<file path="src/rtl/digit_entry_fsm_pkg.sv">
// Shared definitions for the digit-entry controller.
//   state_t    : controller state (EMPTY / ENTRY / FULL), 2-bit encoding;
//                the fourth code is unused and is recovered from.
//   BLANK_CODE : default code for an unfilled slot (the decoder shows blank).
//   BCD_MAX    : largest digit value accepted on bcd_in.
//   state_for  : state implied by a given fill count.
package digit_entry_pkg;

  typedef enum logic [1:0] {
    ST_EMPTY = 2'd0,
    ST_ENTRY = 2'd1,
    ST_FULL  = 2'd2
  } state_t;

  localparam logic [3:0] BLANK_CODE = 4'hF;
  localparam logic [3:0] BCD_MAX    = 4'd9;

  function automatic state_t state_for(input int unsigned cnt, input int unsigned n);
    if (cnt == 0)
      return ST_EMPTY;
    else if (cnt >= n)
      return ST_FULL;
    else
      return ST_ENTRY;
  endfunction

endpackage

</file>
<file path="src/rtl/digit_entry_fsm_if.sv">
// Bundle of signals between the switch/button front end and the digit-entry
// controller.
//   bcd_in, enter, bksp, clr : from the debounced inputs (master drives)
//   digits, count, full      : registered slot bank and fill status
//   done, err                : one-cycle event pulses
//   state                    : controller state, exported for debug/checkers
//
// Press semantics: there is no valid/ready handshake. enter and bksp are level
// buttons; an operation is requested only on a 0->1 transition, sampled at
// clk. bcd_in is sampled on the same clock as the enter transition. clr is a
// level and acts on every cycle it is high. The controller never stalls.
interface digit_entry_if #(
  parameter int NUM_DIGITS = 4
) ();
  import digit_entry_pkg::*;

  logic [3:0]                        bcd_in;
  logic                              enter;
  logic                              bksp;
  logic                              clr;
  logic [4*NUM_DIGITS-1:0]           digits;
  logic [$clog2(NUM_DIGITS+1)-1:0]   count;
  logic                              full;
  logic                              done;
  logic                              err;
  state_t                            state;

  modport master (
    output bcd_in, enter, bksp, clr,
    input  digits, count, full, done, err, state
  );

  modport slave (
    input  bcd_in, enter, bksp, clr,
    output digits, count, full, done, err, state
  );

endinterface

</file>
<file path="src/rtl/digit_entry_fsm_rise_detect.sv">
// Rising-edge detector for a debounced level button.
//   clk, rst : clock and synchronous active-high reset
//   level    : button level
//   rise     : high for the cycle in which level is first seen high
// While rst is high the history register follows the live level, so it is 0
// for a released button, and a button held through reset reads as "already
// high" afterwards: it must be released and pressed again to produce a rise.
module rise_detect (
  input  logic clk,
  input  logic rst,
  input  logic level,
  output logic rise
);

  logic level_q;

  always_ff @(posedge clk) begin
    level_q <= level;
  end

  // Reset only masks the output; the history register keeps tracking.
  assign rise = level & ~level_q & ~rst;

endmodule

</file>
<file path="src/rtl/digit_entry_fsm.sv">
// Digit-entry controller: captures up to NUM_DIGITS BCD digits, one per enter
// press, into an ordered slot bank for the seven-segment display path.
// Supports backspace, clear, BCD validation, full/done signalling and a
// selectable policy for presses while full (WRAP=1 restart, WRAP=0 reject).
//   clk, rst : clock and synchronous active-high reset
//   bus      : digit_entry_if slave (inputs bcd_in/enter/bksp/clr; outputs
//              digits/count/full/done/err/state)
// Slot 0 (first entered) sits in the most significant nibble of digits.
module digit_entry_fsm
  import digit_entry_pkg::*;
#(
  parameter int         NUM_DIGITS = 4,
  parameter bit         WRAP       = 1'b1,
  parameter logic [3:0] BLANK      = BLANK_CODE
) (
  input  logic          clk,
  input  logic          rst,
  digit_entry_if.slave  bus
);

  localparam int CW = $clog2(NUM_DIGITS + 1);
  localparam logic [CW-1:0] N_C = CW'(NUM_DIGITS);

  logic enter_rise;
  logic bksp_rise;

  rise_detect u_enter_rise (.clk(clk), .rst(rst), .level(bus.enter), .rise(enter_rise));
  rise_detect u_bksp_rise  (.clk(clk), .rst(rst), .level(bus.bksp),  .rise(bksp_rise));

  state_t          state_q, state_d;
  logic [3:0]      slot_q [NUM_DIGITS];
  logic [3:0]      slot_d [NUM_DIGITS];
  logic [CW-1:0]   count_q, count_d;
  logic            done_q, done_d;
  logic            err_q, err_d;

  always_ff @(posedge clk) begin
    if (rst) begin
      state_q <= ST_EMPTY;
      count_q <= '0;
      done_q  <= 1'b0;
      err_q   <= 1'b0;
      for (int i = 0; i < NUM_DIGITS; i++) slot_q[i] <= BLANK;
    end else begin
      state_q <= state_d;
      count_q <= count_d;
      done_q  <= done_d;
      err_q   <= err_d;
      for (int i = 0; i < NUM_DIGITS; i++) slot_q[i] <= slot_d[i];
    end
  end

  // Priority: clr, then enter, then backspace. Lower-priority requests in the
  // same cycle are dropped without flagging an error.
  always_comb begin
    state_d = state_q;
    count_d = count_q;
    done_d  = 1'b0;
    err_d   = 1'b0;
    for (int i = 0; i < NUM_DIGITS; i++) slot_d[i] = slot_q[i];

    if (!(state_q inside {ST_EMPTY, ST_ENTRY, ST_FULL}) || bus.clr) begin
      // Unused encoding recovers the same way as a clear.
      state_d = ST_EMPTY;
      count_d = '0;
      for (int i = 0; i < NUM_DIGITS; i++) slot_d[i] = BLANK;
    end else if (enter_rise) begin
      if (bus.bcd_in > BCD_MAX) begin
        err_d = 1'b1;
      end else if (state_q != ST_FULL) begin
        for (int i = 0; i < NUM_DIGITS; i++)
          if (CW'(i) == count_q) slot_d[i] = bus.bcd_in;
        count_d = count_q + CW'(1);
        state_d = state_for(32'(count_d), NUM_DIGITS);
        done_d  = (count_d == N_C);
      end else if (WRAP) begin
        for (int i = 1; i < NUM_DIGITS; i++) slot_d[i] = BLANK;
        slot_d[0] = bus.bcd_in;
        count_d   = CW'(1);
        state_d   = state_for(1, NUM_DIGITS);
        done_d    = (NUM_DIGITS == 1);
      end else begin
        err_d = 1'b1;
      end
    end else if (bksp_rise) begin
      if (count_q != '0) begin
        for (int i = 0; i < NUM_DIGITS; i++)
          if (CW'(i) == count_q - CW'(1)) slot_d[i] = BLANK;
        count_d = count_q - CW'(1);
        state_d = state_for(32'(count_d), NUM_DIGITS);
      end else begin
        err_d = 1'b1;
      end
    end
  end

  always_comb begin
    bus.digits = '0;
    for (int k = 0; k < NUM_DIGITS; k++)
      bus.digits[4*(NUM_DIGITS-k)-1 -: 4] = slot_q[k];
  end

  assign bus.count = count_q;
  assign bus.full  = (state_q == ST_FULL);
  assign bus.done  = done_q;
  assign bus.err   = err_q;
  assign bus.state = state_q;

endmodule

</file>
<file path="src/flat_wrapper.sv">
// flat-port wrapper written by rule: the top's interface ports become plain ports
module digit_entry_fsm_flat import digit_entry_pkg::*;
#(
  parameter int         NUM_DIGITS = 4,
  parameter bit         WRAP       = 1'b1,
  parameter logic [3:0] BLANK      = BLANK_CODE
)
  (clk, rst, bus_bcd_in, bus_enter, bus_bksp, bus_clr, bus_digits, bus_count, bus_full, bus_done, bus_err, bus_state);
  digit_entry_if #(.NUM_DIGITS(NUM_DIGITS)) bus_i ();
  input  logic clk;
  input  logic rst;
  input wire logic [$bits(bus_i.bcd_in)-1:0] bus_bcd_in;
  input wire logic [$bits(bus_i.enter)-1:0] bus_enter;
  input wire logic [$bits(bus_i.bksp)-1:0] bus_bksp;
  input wire logic [$bits(bus_i.clr)-1:0] bus_clr;
  output wire logic [$bits(bus_i.digits)-1:0] bus_digits;
  output wire logic [$bits(bus_i.count)-1:0] bus_count;
  output wire logic [$bits(bus_i.full)-1:0] bus_full;
  output wire logic [$bits(bus_i.done)-1:0] bus_done;
  output wire logic [$bits(bus_i.err)-1:0] bus_err;
  output wire logic [$bits(bus_i.state)-1:0] bus_state;
  assign bus_i.bcd_in = bus_bcd_in;
  assign bus_i.enter = bus_enter;
  assign bus_i.bksp = bus_bksp;
  assign bus_i.clr = bus_clr;
  assign bus_digits = bus_i.digits;
  assign bus_count = bus_i.count;
  assign bus_full = bus_i.full;
  assign bus_done = bus_i.done;
  assign bus_err = bus_i.err;
  assign bus_state = bus_i.state;
  digit_entry_fsm #(.NUM_DIGITS(NUM_DIGITS), .WRAP(WRAP), .BLANK(BLANK)) u_core (.clk(clk), .rst(rst), .bus(bus_i));
endmodule
</file>
<file path="config.mk">
export PLATFORM = ihp-sg13g2
export DESIGN_NAME = digit_entry_fsm_flat
export DESIGN_NICKNAME = d
export VERILOG_FILES = /design/src/rtl/digit_entry_fsm_pkg.sv /design/src/rtl/digit_entry_fsm_if.sv /design/src/rtl/digit_entry_fsm_rise_detect.sv /design/src/rtl/digit_entry_fsm.sv /design/src/flat_wrapper.sv
export SDC_FILE = /design/constraint.sdc
export NUM_CORES = 1
export LEC_CHECK = 0
export ABC_AREA = 1
export BUFFER_PORTS_ARGS = -buffer_cell sg13g2_buf_2
export CORE_MARGIN = 20
export CORE_UTILIZATION = 54
export DETAILED_ROUTE_END_ITERATION = 8
export GPL_TIMING_DRIVEN = 0
export HOLD_SLACK_MARGIN = 0.15
export PLACE_DENSITY_LB_ADDON = 0.1
export SLEW_MARGIN = 5
export SYNTH_ARGS = -nofsm -noshare
export SYNTH_HDL_FRONTEND = slang
export SYNTH_SLANG_ARGS = --single-unit
</file>
<file path="constraint.sdc">
create_clock -name clk -period 1.3 [get_ports clk]
set_input_delay 0.195 -clock clk [delete_from_list [all_inputs] [get_ports clk]]
set_output_delay 0.195 -clock clk [all_outputs]
set_load 0.01 [all_outputs]
</file>
Word-level counts from Yosys, hierarchy flattened --
Memory sizes are Yosys's and may differ from the RTL's. Index checks and enable logic that the tools add are counted.
Storage, ports and cells: register bits 9, RAM bits 16, input bits 9, output and inout port bits 24, logic and storage cells 88, memories kept 1
Cells by class: $add $sub $neg 2, magnitude comparators 3, equal/unequal tests 11, mux-type cells 39, bitwise logic cells 13, reductions and logical operators 13
Memories:
- u_core.slot_q | depth 4, bits a word 4, read ports 4, clocked after Yosys merged registers in 0, wr ports 4, line digit_entry_fsm.sv:31 | logic [3:0] slot_q [NUM_DIGITS];
Operator list (number):
- $mux 16 | 6
- $mux 4 | 12
- $mux 2 | 9
- $mux 3 | 5
- $eq 2x3->1 const A | 4
- $logic_not 3->1 | 3
- $mux 1 | 7
- $eq 1x3->1 const A | 2
- $ge 3x3->1 const B | 2
- $reduce_bool 3->1 | 2
- $not 1->1 | 5
- $reduce_or 5->1 | 1
- $and 1x1->1 | 4
- $gt 4x4->1 const B | 1
- $ne 2x2->1 const B | 2
- $or 1x1->1 | 4
- $reduce_bool 2->1 | 2
- $add 3x1->3 const B | 1
- $eq 3x3->1 const B | 1
- $reduce_and 3->1 | 1
- $sub 3x1->3 const B | 1
- $eq 2x1->1 const B | 1
- $eq 2x2->1 const B | 1
- $logic_not 2->1 | 1
- 3 further kinds | 3

Logic depth before layout (Yosys ltp) --
Gate-level depths: netlist of the first run.
word-level depth 8, depth in mapped cells 9

Hierarchy --
From an unflattened synthesis of the first run, not the netlist that was laid out.
Second synthesis, totals: cell total of the unflattened synthesis 160, area, all modules 2447.6 µm²
By module, submodules not included:
- digit_entry_fsm | instances 1, cells an instance 152, area each 2287.9 µm², seq. area each 1077.8 µm²
- rise_detect | instances 2, cells an instance 4, area each 79.8 µm², seq. area each 49.0 µm²

Worst setup path after synthesis of the first run --
OpenSTA, ideal clock, no wires.
path type reg2reg, from register u_core.count_q[2] (netlist: u_core.bus.count[2]), to memory u_core.slot_q[3][0], setup time 0.128 ns, arrival 0.852 ns, required time 1.172 ns, setup slack 0.320 ns, stages on the path, launching flop included 8, path buffers 0, cells stage by stage dfrbpq_1 > inv_2 > nor2_2 > nor2_2 > nand2_2 > nand3_1 > nand2_1 > nand3_1
RTL lines:
- start, declared | line digit_entry_fsm.sv:33 | logic [CW-1:0] count_q, count_d;
- start signal, assigned | line digit_entry_fsm.sv:46 | count_q <= count_d;
- end, declared | line digit_entry_fsm.sv:31

==> flow_summary.json, run 1 <==
{
  "status": "finished, final reports clean",
  "synth_commonest_cells": "nand2_1, nand3_1, dfrbpq_1",
  "nWellTaps": 0,
  "overflow": 0,
  "cts.htree.levels": 2,
  "firstDrtPassIters": 4,
  "area_delta_synth_final_pct": 25.6,
  "yosys_most_used_dff": "dfrbpq_1",
  "wl_metal3_mm": 2.02,
  "clockBufferDepth": 2,
  "crit_type": "flop to flop",
  "antennaDiodeCount": 0,
  "fmax_ghz": 0.854,
  "grtUsageTotal": 0.0616,
  "peakVddDrop_mv": 5.36,
  "portBuffers": 32,
  "rows": 17,
  "core_mm2": 0.00429,
  "path_buf_inv": 4,
  "crit_fanout": 8,
  "wl_metal2_mm": 2.56,
  "drv_slew": 0,
  "start_util": 0.568,
  "clkSinkCount": 24,
  "crit_path_max_incr_delay_ns": 0.20,
  "tightest_slew_ns": 0.203,
  "place_congestion": 0.492,
  "ioPinCount": 33,
  "synth_seq_cells": 24,
  "dieWidth_um": 107,
  "wl_metal4_um": 168,
  "dp.cells": 237,
  "drv_fanout": 0,
  "cp_common_cell": "buf_2",
  "die_h_um": 107,
  "cp_data_required_time_ns": 1.38,
  "post-dp-hpwl_mm": 3.88,
  "first_iter_violations": 128,
  "maxCapViolCount": 0,
  "p_leak_nw": 87.6,
  "wl_per_cell_um": 19.2,
  "fillerInstances": 230,
  "crit_family": "buffers and inverters",
  "viasPerCell": 5.27,
  "synth_cell_type_count": 22,
  "synth_area_leaders": "dfrbpq_1, nand2_1, nand3_1",
  "synth-seq-area-share": 0.483,
  "post-place-ws_ns": -0.00716,
  "finalHoldViolations": 0,
  "grt_pass1_vias": 1298,
  "syn_inst": 177,
  "antenna_found_initial": 0,
  "relSlewSlack": 0.919,
  "grt_pass1_wl_mm": 7.59,
  "finalClockSkew_ns": 0.0128,
  "drc": 0,
  "numCtsBuffers": 5,
  "synth_top_cell_by_area": "dfrbpq_1",
  "mappedNetlistArea_mm2": 0.00243,
  "path_clk_slew_ns": 0.08,
  "arrival_ns": 1.25,
  "yosysWarnings": 1,
  "antenna_left": 0,
  "layout-drive-gt1-share": 0.239,
  "cp-start-kind": "flop",
  "hp-class": "input pin to flop",
  "clockRootBuffer": "buf_2",
  "final_util": 0.713,
  "final_cells": 247,
  "layout.nets": 258,
  "clk_latency_ns": 0.21,
  "powerDensity_mw_per_mm2": 410,
  "setup_viol": 0,
  "avgSynthCellArea_um2": 13.8,
  "vias": 1302,
  "period_minus_slack_ns": 1.17,
  "finalWorstSetupSlack_ns": 0.129,
  "wl_mm": 4.75,
  "cts_tree": "built",
  "crit_slowest_cell": "dfrbpq_1",
  "dieArea_mm2": 0.0115,
  "fin_crit_sh": 0.900,
  "crit_chain": "buf_2 -> nand2_1 -> nand2b_1 -> nor2_2 -> buf_4 -> buf_1 -> buf_2 -> nand3_1",
  "netlist.area_leader.share": 0.483,
  "crit_path_end_kind": "flop",
  "synth_most_common_cell": "nand2_1",
  "grt_start_max_net_pins": 9
}
[through the flow]
| stage | TNS, ns | area (um^2) | hold slack [ns] | total power (W) |
|---|---|---|---|---|
| final | 0 | 3060 | 0.207 | 0.00125 |
| after global routing | -0.000700 | 3060 | 0.202 | 0.00130 |
| after CTS | 0 | 3010 | 0.202 | 0.00126 |
| after global placement | 0 | 2890 | 0.298 | 0.00103 |
| after detailed placement | -0.0134 | 2930 | 0.300 | 0.00104 |
| after floorplan | 0 | 2600 | 0.227 | 0.00100 |
[flip-flops by register name, indices dropped and copies added, names as in the netlist]
| register | cells |
|---|---|
| u_core.u_bksp_rise.level_q | 1 |
| u_core.bus.err | 1 |
| u_core.bus.count | 3 |
| u_core.u_enter_rise.level_q | 1 |
| u_core.slot_q | 16 |
| u_core.bus.state | 1 |
| u_core.bus.done | 1 |
[logic make-up (layout without fill, tap and decap cells)]
| family | after synthesis | count (layout) | share of synthesized area |
|---|---|---|---|
| buffers and inverters | 20 | 67 | 0.0522 |
| and+or+nand+nor | 122 | 122 | 0.420 |
| other | 1 | 24 | 0.00298 |
| AOI/OAI and AO/OA | 9 | 9 | 0.0358 |
| xor gates and xnor gates | 1 | 1 | 0.00596 |
| DFF | 24 | 24 | 0.483 |
[metal layers]
metal / vias up / GRT usage / share of wire
Metal5: - / 0 / 0
Metal2: 556 / 0.167 / 0.54
Metal1: 710 / - / -
Metal4: 0 / 0 / 0.035
Metal3: 36 / 0.0895 / 0.43
[timing repair]
item | CTS | global route
pin swaps | 0 | 1
setup endpoints to repair | 6 | 16
hold buffers | 2 | 0
resized for setup | 1 | 4
endpoints found under the hold margin | 2 | 0
setup buffers | 0 | 3
[worst register-to-register path, stage by stage, from the launching register on]
cell and delay, ns:
dfrbpq_1 0.20, buf_2 0.12, nand2_1 0.07, nand2b_1 0.09, nor2_2 0.11, buf_4 0.15, buf_1 0.10, buf_2 0.13
nand3_1 0.09
[power breakdown]
group / switching (W) / internal (W)
combinational: 0.0000620 / 0.0000351
clock: 0.000148 / 0.0000771
sequential: 0.00000316 / 0.000927
[final cells by class]
cell class | instances | area, um^2 | area share
multi-input cells | 132 | 1130 | 0.369
inverters | 16 | 88.9 | 0.0291
tie cells | 24 | 174 | 0.0570
flip-flops and latches | 24 | 1180 | 0.385
clock buffers | 5 | 45.4 | 0.0148
plain buffers | 4 | 38.1 | 0.0125
repair buffers | 42 | 406 | 0.133
[final timing paths]
path,cells after the start,slack [ns],startpoint,endpoint
max,8,0.13,u_core.bus.count[2]$_SDFFE_PP0P_,u_core.slot_q[1][0]$_SDFFE_PP1P_
min,3,0.21,bus_clr,u_core.bus.done$_SDFF_PP0_
max reg2reg,8,0.13,u_core.bus.count[2]$_SDFFE_PP0P_,u_core.slot_q[1][0]$_SDFFE_PP1P_
min reg2reg,2,0.32,u_core.slot_q[1][3]$_SDFFE_PP1P_,u_core.slot_q[1][3]$_SDFFE_PP1P_
[layout by cell type, fill, tap and decap left out, drive strengths merged]
cell type	Yosys	final
inv	16	16
tiehi	1	24
nand2	62	62
nor2	15	15
nand2b	2	2
buf	4	49
nor3	3	3
xnor2	1	1
dlygate4sd3	0	2
nor4	1	1
a21oi	6	6
o21ai	3	3
nand4	4	4
nand3	31	31
nor2b	4	4
dfrbpq	24	24
Power figures use the tool's default switching activity.
==> run 2, diff against run 1 <==
--- a/config.mk
+++ b/config.mk
@@ -9,6 +9,7 @@
 export BUFFER_PORTS_ARGS = -buffer_cell sg13g2_buf_2
 export CORE_MARGIN = 20
 export CORE_UTILIZATION = 54
+export CTS_BUF_LIST = sg13g2_buf_16
 export DETAILED_ROUTE_END_ITERATION = 8
 export GPL_TIMING_DRIVEN = 0
 export HOLD_SLACK_MARGIN = 0.15
@@ -16,4 +17,5 @@
 export SLEW_MARGIN = 5
 export SYNTH_ARGS = -nofsm -noshare
 export SYNTH_HDL_FRONTEND = slang
+export SYNTH_HIERARCHICAL = 1
 export SYNTH_SLANG_ARGS = --single-unit
==> run 2 against run 1 <==
Sequential cell count did not move; final cell count down 4.0%; die area increased by 0.33%; synthesized cell count is 9.6% lower; clock skew fell by 0.012 ns; critical endpoint is now u_core/slot_q[1][0]$_SDFFE_PP1P_; critical path type unchanged.
==> flow_summary.json, run 2 <==
{
  "clkPwrFrac": 0.427,
  "ioPinCount": 33,
  "wl_metal3_mm": 1.97,
  "period_minus_slack_ns": 1.23,
  "tns_ns": 0,
  "dp.cells": 221,
  "final_cell_area_mm2": 0.00331,
  "crit_fanout": 8,
  "grt_pass1_vias": 1289,
  "combPwrFrac": 0.050,
  "netlist.area_leader.share": 0.480,
  "first_iter_violations": 118,
  "vias": 1267,
  "clockBufferDepth": 2,
  "cp-endpoint": "u_core/slot_q[1][0]$_SDFFE_PP1P_",
  "drv_slew": 0,
  "place_congestion": 0.504,
  "clkSinkCount": 24,
  "peakVddDrop_mv": 4.85,
  "cp-start-kind": "flop",
  "reg2reg_depth": 12,
  "hp-class": "input pin to flop",
  "layout.nets": 248,
  "reg2reg_from": "u_core/bus.state[1]$_SDFFE_PP0P_",
  "fmax_ghz": 0.810,
  "dieArea_mm2": 0.0115,
  "nWellTaps": 0,
  "numCtsBuffers": 5,
  "mappedNetlistArea_mm2": 0.00245,
  "powerDensity_mw_per_mm2": 541,
  "tightest_slew_ns": 0.192,
  "setup_viol": 0,
  "avgSynthCellArea_um2": 15.3,
  "area_delta_synth_final_pct": 35.3,
  "seqPwrFrac": 0.523,
  "switching_share": 0.147,
  "synth_seq_cells": 24,
  "portBuffers": 32,
  "cp_data_required_time_ns": 1.31,
  "r2r-end": "u_core/slot_q[1][0]$_SDFFE_PP1P_",
  "arrival_ns": 1.25,
  "syn_inst": 160,
  "maxCapViolCount": 0,
  "overflow": 0,
  "status": "finished, final reports clean",
  "final_common_cell": "buf_2",
  "dieWidth_um": 107,
  "final_cells": 237,
  "path_clk_slew_ns": 0.02,
  "fin_crit_sh": 0.949,
  "finalHoldViolations": 0,
  "antenna_found_initial": 0,
  "cts_tree": "built",
  "final_util": 0.772,
  "reg2reg_slack_ns": 0.07,
  "final_cell_mix": "buf_2, nand3_1, nand2_1",
  "relSlewSlack": 0.923,
  "clk_latency_ns": 0.13,
  "yosys_most_used_dff": "dfrbpq_1",
  "layout-drive-gt1-share": 0.316,
  "holdWs_ns": 0.161,
  "post-dp-hpwl_mm": 3.73,
  "rows": 17,
  "grt_start_max_net_pins": 9,
  "regMostFlops": "u_core/slot_q",
  "wl_per_cell_um": 20.0,
  "wl_mm": 4.74,
  "crit_path_end_kind": "flop",
  "synth_commonest_cells": "nand2_1, nand3_1, dfrbpq_1",
  "viasPerCell": 5.35,
  "core_mm2": 0.00429,
  "synth_top_cell_by_area": "dfrbpq_1",
  "finalClockSkew_ns": 0.000998,
  "clockRootBuffer": "buf_16",
  "antennaDiodeCount": 0,
  "drv_fanout": 0,
  "die_h_um": 107,
  "yosysWarnings": 6,
  "hold_buffers": 0,
  "grtUsageTotal": 0.0605,
  "wl_metal4_um": 202,
  "antenna_left": 0,
  "p_switching_w": 0.000263,
  "critPathLaunch": "u_core/bus.state[1]$_SDFFE_PP0P_",
  "largest_reg_flops": 16,
  "p_leak_nw": 84.8,
  "place_area_mm2": 0.00295,
  "crit_type": "flop to flop",
  "synth-seq-area-share": 0.480,
  "firstDrtPassIters": 4,
  "drc": 0,
  "synth_area_leaders": "dfrbpq_1, nand3_1, nand2_1",
  "p_int_w": 0.00153,
  "synth_cell_type_count": 26,
  "cts.htree.levels": 2,
  "wl_metal2_mm": 2.57,
  "start_util": 0.571,
  "rsz0062_at_grt": "true",
  "holdCritStartpoint": "bus_enter",
  "grt_pass1_wl_mm": 7.51
}
==> run 2: cell types whose count changed after synthesis, moves of 2 or more <==
cell / before / now
nand2_1: 55 / 32
inv_1: 15 / 7
inv_2: 1 / 5
nand4_1: 4 / 0
a21oi_1: 5 / 2
a21oi_2: 1 / 3
buf_8: 0 / 2
nor3_2: 1 / 3
o21ai_1: 3 / 5
tiehi: 1 / 3
==> run 2: metrics by stage <==
stage          total power, W  setup slack (ns)
6_report              0.00179            0.0658
5_1_grt               0.00184           -0.0365
4_1_cts               0.00179           0.00344
3_5_place_dp          0.00102            -0.356
3_3_place_gp          0.00102           -0.0833
2_1_floorplan        0.000993             0.198
==> run 2: timing repair <==
action                                  4_1_cts  5_1_grt
endpoints found under the setup margin       20       19
setup buffers                                 0       11
resized for setup                             8        6
pin swaps                                     2        4
==> run 2: cells by family (layout without fill, tap and decap cells) <==
family	after synthesis	in the layout	synth area share
other	3	24	0.00890
XOR/XNOR	2	2	0.0119
AO/OA/AOI/OAI	12	12	0.0534
AND/OR/NAND/NOR	99	99	0.355
buffers and inverters	20	76	0.0904
flip-flops	24	24	0.480
==> run 2: metal layers <==
metal / vias up / track usage / part of all wire
Metal1: 673 / - / -
Metal2: 546 / 0.158 / 0.54
Metal3: 48 / 0.0924 / 0.42
Metal4: 0 / 0 / 0.043
Metal5: - / 0 / 0
==> run 2: worst min path at each step <==
stage | to | slack [ns] | depth (start not counted)
CTS | u_core/u_enter_rise/level_q$_DFF_P_ | 0.15 | 1
detailed placement | u_core/u_enter_rise/level_q$_DFF_P_ | 0.30 | 1
finish | u_core/u_enter_rise/level_q$_DFF_P_ | 0.16 | 1
global placement | u_core/u_enter_rise/level_q$_DFF_P_ | 0.30 | 1
global route | u_core/u_enter_rise/level_q$_DFF_P_ | 0.15 | 1
floorplan | u_core/u_bksp_rise/level_q$_DFF_P_ | 0.23 | 0
==> run 2: final cells by class <==
type | instances | area (um^2)
flip-flops and latches | 24 | 1180
fillers | 199 | 976
tie cells | 24 | 174
repair buffers | 51 | 479
inverters | 13 | 92.5
clock buffers | 5 | 227
multi-input cells | 113 | 1030
plain buffers | 7 | 129
==> run 2: power groups by stage <==
stage	Combinational, W	Sequential (W)	Clock, W
after floorplan	0.0000508	0.000943	0
after global placement	0.0000733	0.000942	0
after detailed placement	0.0000783	0.000942	0
after CTS	0.0000808	0.000936	0.000777
after global routing	0.000100	0.000937	0.000808
final	0.0000896	0.000937	0.000765
==> run 2: worst max-delay path: stages (launching register included) <==
cell and delay (ns):
dfrbpq_2 0.20, buf_16 0.08, buf_4 0.12, inv_8 0.03, nor2_2 0.09, nor2_2 0.06
buf_4 0.10, inv_2 0.04, nor2_1 0.04, nor2_2 0.12, buf_1 0.10, nand3_1 0.09
nand3_1 0.05
==> run 3, diff against run 2 <==
--- a/config.mk
+++ b/config.mk
@@ -13,7 +13,7 @@
 export DETAILED_ROUTE_END_ITERATION = 8
 export GPL_TIMING_DRIVEN = 0
 export HOLD_SLACK_MARGIN = 0.15
-export PLACE_DENSITY_LB_ADDON = 0.1
+export PLACE_DENSITY = 0.85
 export SLEW_MARGIN = 5
 export SYNTH_ARGS = -nofsm -noshare
 export SYNTH_HDL_FRONTEND = slang
==> run 3 against run 2 <==
Final cell count did not move; sequential power barely moved; setup slack got worse by 0.011 ns; via count rose by 3.5%; clock power rose by 0.7%; first-iteration DRC count rose by 6.8%; sequential cell count did not move; register-to-register slack barely moved; total power rose by 0.38%; worst hold slack improved by 0.0010 ns; sequential share of layout area barely moved; highest routed layer unchanged.
==> flow_summary.json, run 3 (synthesis gave the netlist of run 2 again) <==
{
  "status": "finished, final reports clean",
  "post-dp-hpwl_mm": 3.89,
  "wl_mm": 5.16,
  "cp_data_required_time_ns": 1.30,
  "largest_reg_flops": 16,
  "antenna_found_initial": 0,
  "grt_pass1_vias": 1240,
  "p_leak_nw": 86.6,
  "hp-class": "input pin to flop",
  "grt_start_max_net_pins": 9,
  "fmax_ghz": 0.803,
  "layout.nets": 248,
  "regMostFlops": "u_core/slot_q",
  "cts.htree.levels": 2,
  "maxCapViolCount": 0,
  "fin_crit_sh": 0.958,
  "clkSinkCount": 24,
  "final_common_cell": "buf_2",
  "crit_fanout": 8,
  "viasPerCell": 5.53,
  "dieWidth_um": 107,
  "numCtsBuffers": 5,
  "grt_pass1_wl_mm": 7.51,
  "die_h_um": 107,
  "finalWorstSetupSlack_ns": 0.0552,
  "start_util": 0.571,
  "cp-start-kind": "flop",
  "place_area_mm2": 0.00295,
  "tightest_slew_ns": 0.172,
  "antennaDiodeCount": 0,
  "crit_type": "flop to flop",
  "vias": 1311,
  "antenna_left": 0,
  "area_delta_synth_final_pct": 35.4,
  "clockRootBuffer": "buf_16",
  "relSlewSlack": 0.932,
  "crit_path_end_kind": "flop",
  "final_cell_area_mm2": 0.00331,
  "drv_slew": 0,
  "peakVddDrop_mv": 6.12,
  "finalClockSkew_ns": 0.000834,
  "final_cell_mix": "buf_2, nand2_1, nand3_1",
  "layout-drive-gt1-share": 0.308,
  "first_iter_violations": 126,
  "ioPinCount": 33,
  "clockBufferDepth": 2,
  "drc": 0,
  "setup_viol": 0,
  "holdWs_ns": 0.162,
  "wl_per_cell_um": 21.8,
  "post-place-ws_ns": -0.394,
  "finalHoldViolations": 0,
  "rows": 17,
  "drv_fanout": 0,
  "cts_tree": "built",
  "path_clk_slew_ns": 0.02,
  "core_mm2": 0.00429,
  "arrival_ns": 1.25,
  "nWellTaps": 0,
  "firstDrtPassIters": 4,
  "powerDensity_mw_per_mm2": 542,
  "dieArea_mm2": 0.0115,
  "overflow": 0,
  "period_minus_slack_ns": 1.24,
  "grtUsageTotal": 0.0622,
  "fillerInstances": 183,
  "portBuffers": 32,
  "place_congestion": 0.534,
  "clk_latency_ns": 0.13
}
==> run 3: cell types whose count changed in the layout (fill, tap and decap cells not counted) <==
cell     change
buf_1        +1
buf_8        +1
nand2_2      -1
buf_2        -1
nand2_1      +1
buf_4        -1
==> run 3: layout make-up <==
class | count | area [um^2] | area share
Sequential cell | 24 | 1180 | 0.355
Timing Repair Buffer | 51 | 486 | 0.147
Buffer | 7 | 129 | 0.0389
Multi-Input combinational cell | 113 | 1030 | 0.310
Tie cell | 24 | 174 | 0.0525
Clock buffer | 5 | 227 | 0.0684
Inverter | 13 | 92.5 | 0.0279
==> run 3: through the flow <==
step	util	TNS [ns]	total power (W)	instances
final	0.773	0	0.00180	237
after global routing	0.773	-0.0754	0.00185	237
after CTS	0.751	0	0.00180	228
after detailed placement	0.688	-6.38	0.00102	221
after global placement	0.674	-1.24	0.00101	213
after floorplan	-	0	0.000993	181
==> run 3: power breakdown <==
group / switching [W] / total, W / internal (W)
registers: 0.00000232 / 0.000937 / 0.000934
logic: 0.0000564 / 0.0000914 / 0.0000349
clock network: 0.000211 / 0.000770 / 0.000559
total: 0.000269 / 0.00180 / 0.00153
==> run 3: repair_timing <==
| item | CTS | global route |
|---|---|---|
| cloned | 0 | 0 |
| hold buffers | 0 | 0 |
| setup buffers | 2 | 9 |
| endpoints found under the setup margin | 20 | 19 |
| resized for setup | 8 | 7 |
| pin swaps | 1 | 2 |
==> run 3: metal layers <==
metal,routed length [um],GRT usage,vias up
Metal1,-,-,678
Metal2,2780,0.170,563
Metal3,1980,0.0894,70
Metal4,397,0,0
Metal5,0,0,-
==> run 3: final timing paths <==
kind	start	to	slack, ns	cells past startpoint
hold / removal	bus_bksp	u_core/u_bksp_rise/level_q$_DFF_P_	0.16	1
hold reg to reg	u_core/slot_q[3][2]$_SDFFE_PP1P_	u_core/slot_q[3][2]$_SDFFE_PP1P_	0.31	2
setup reg to reg	u_core/bus.state[1]$_SDFFE_PP0P_	u_core/slot_q[2][3]$_SDFFE_PP1P_	0.06	12
setup / recovery	u_core/bus.state[1]$_SDFFE_PP0P_	u_core/slot_q[2][3]$_SDFFE_PP1P_	0.06	12
==> run 3: critical path, stage by stage (launching register included) <==
cell	delay [ns]
dfrbpq_2	0.21
buf_16	0.08
buf_4	0.12
inv_8	0.03
nand2_2	0.05
nand2_2	0.06
a21oi_2	0.10
buf_8	0.11
buf_1	0.08
buf_1	0.08
nand2_2	0.07
nand2_1	0.06
nand3_1	0.07
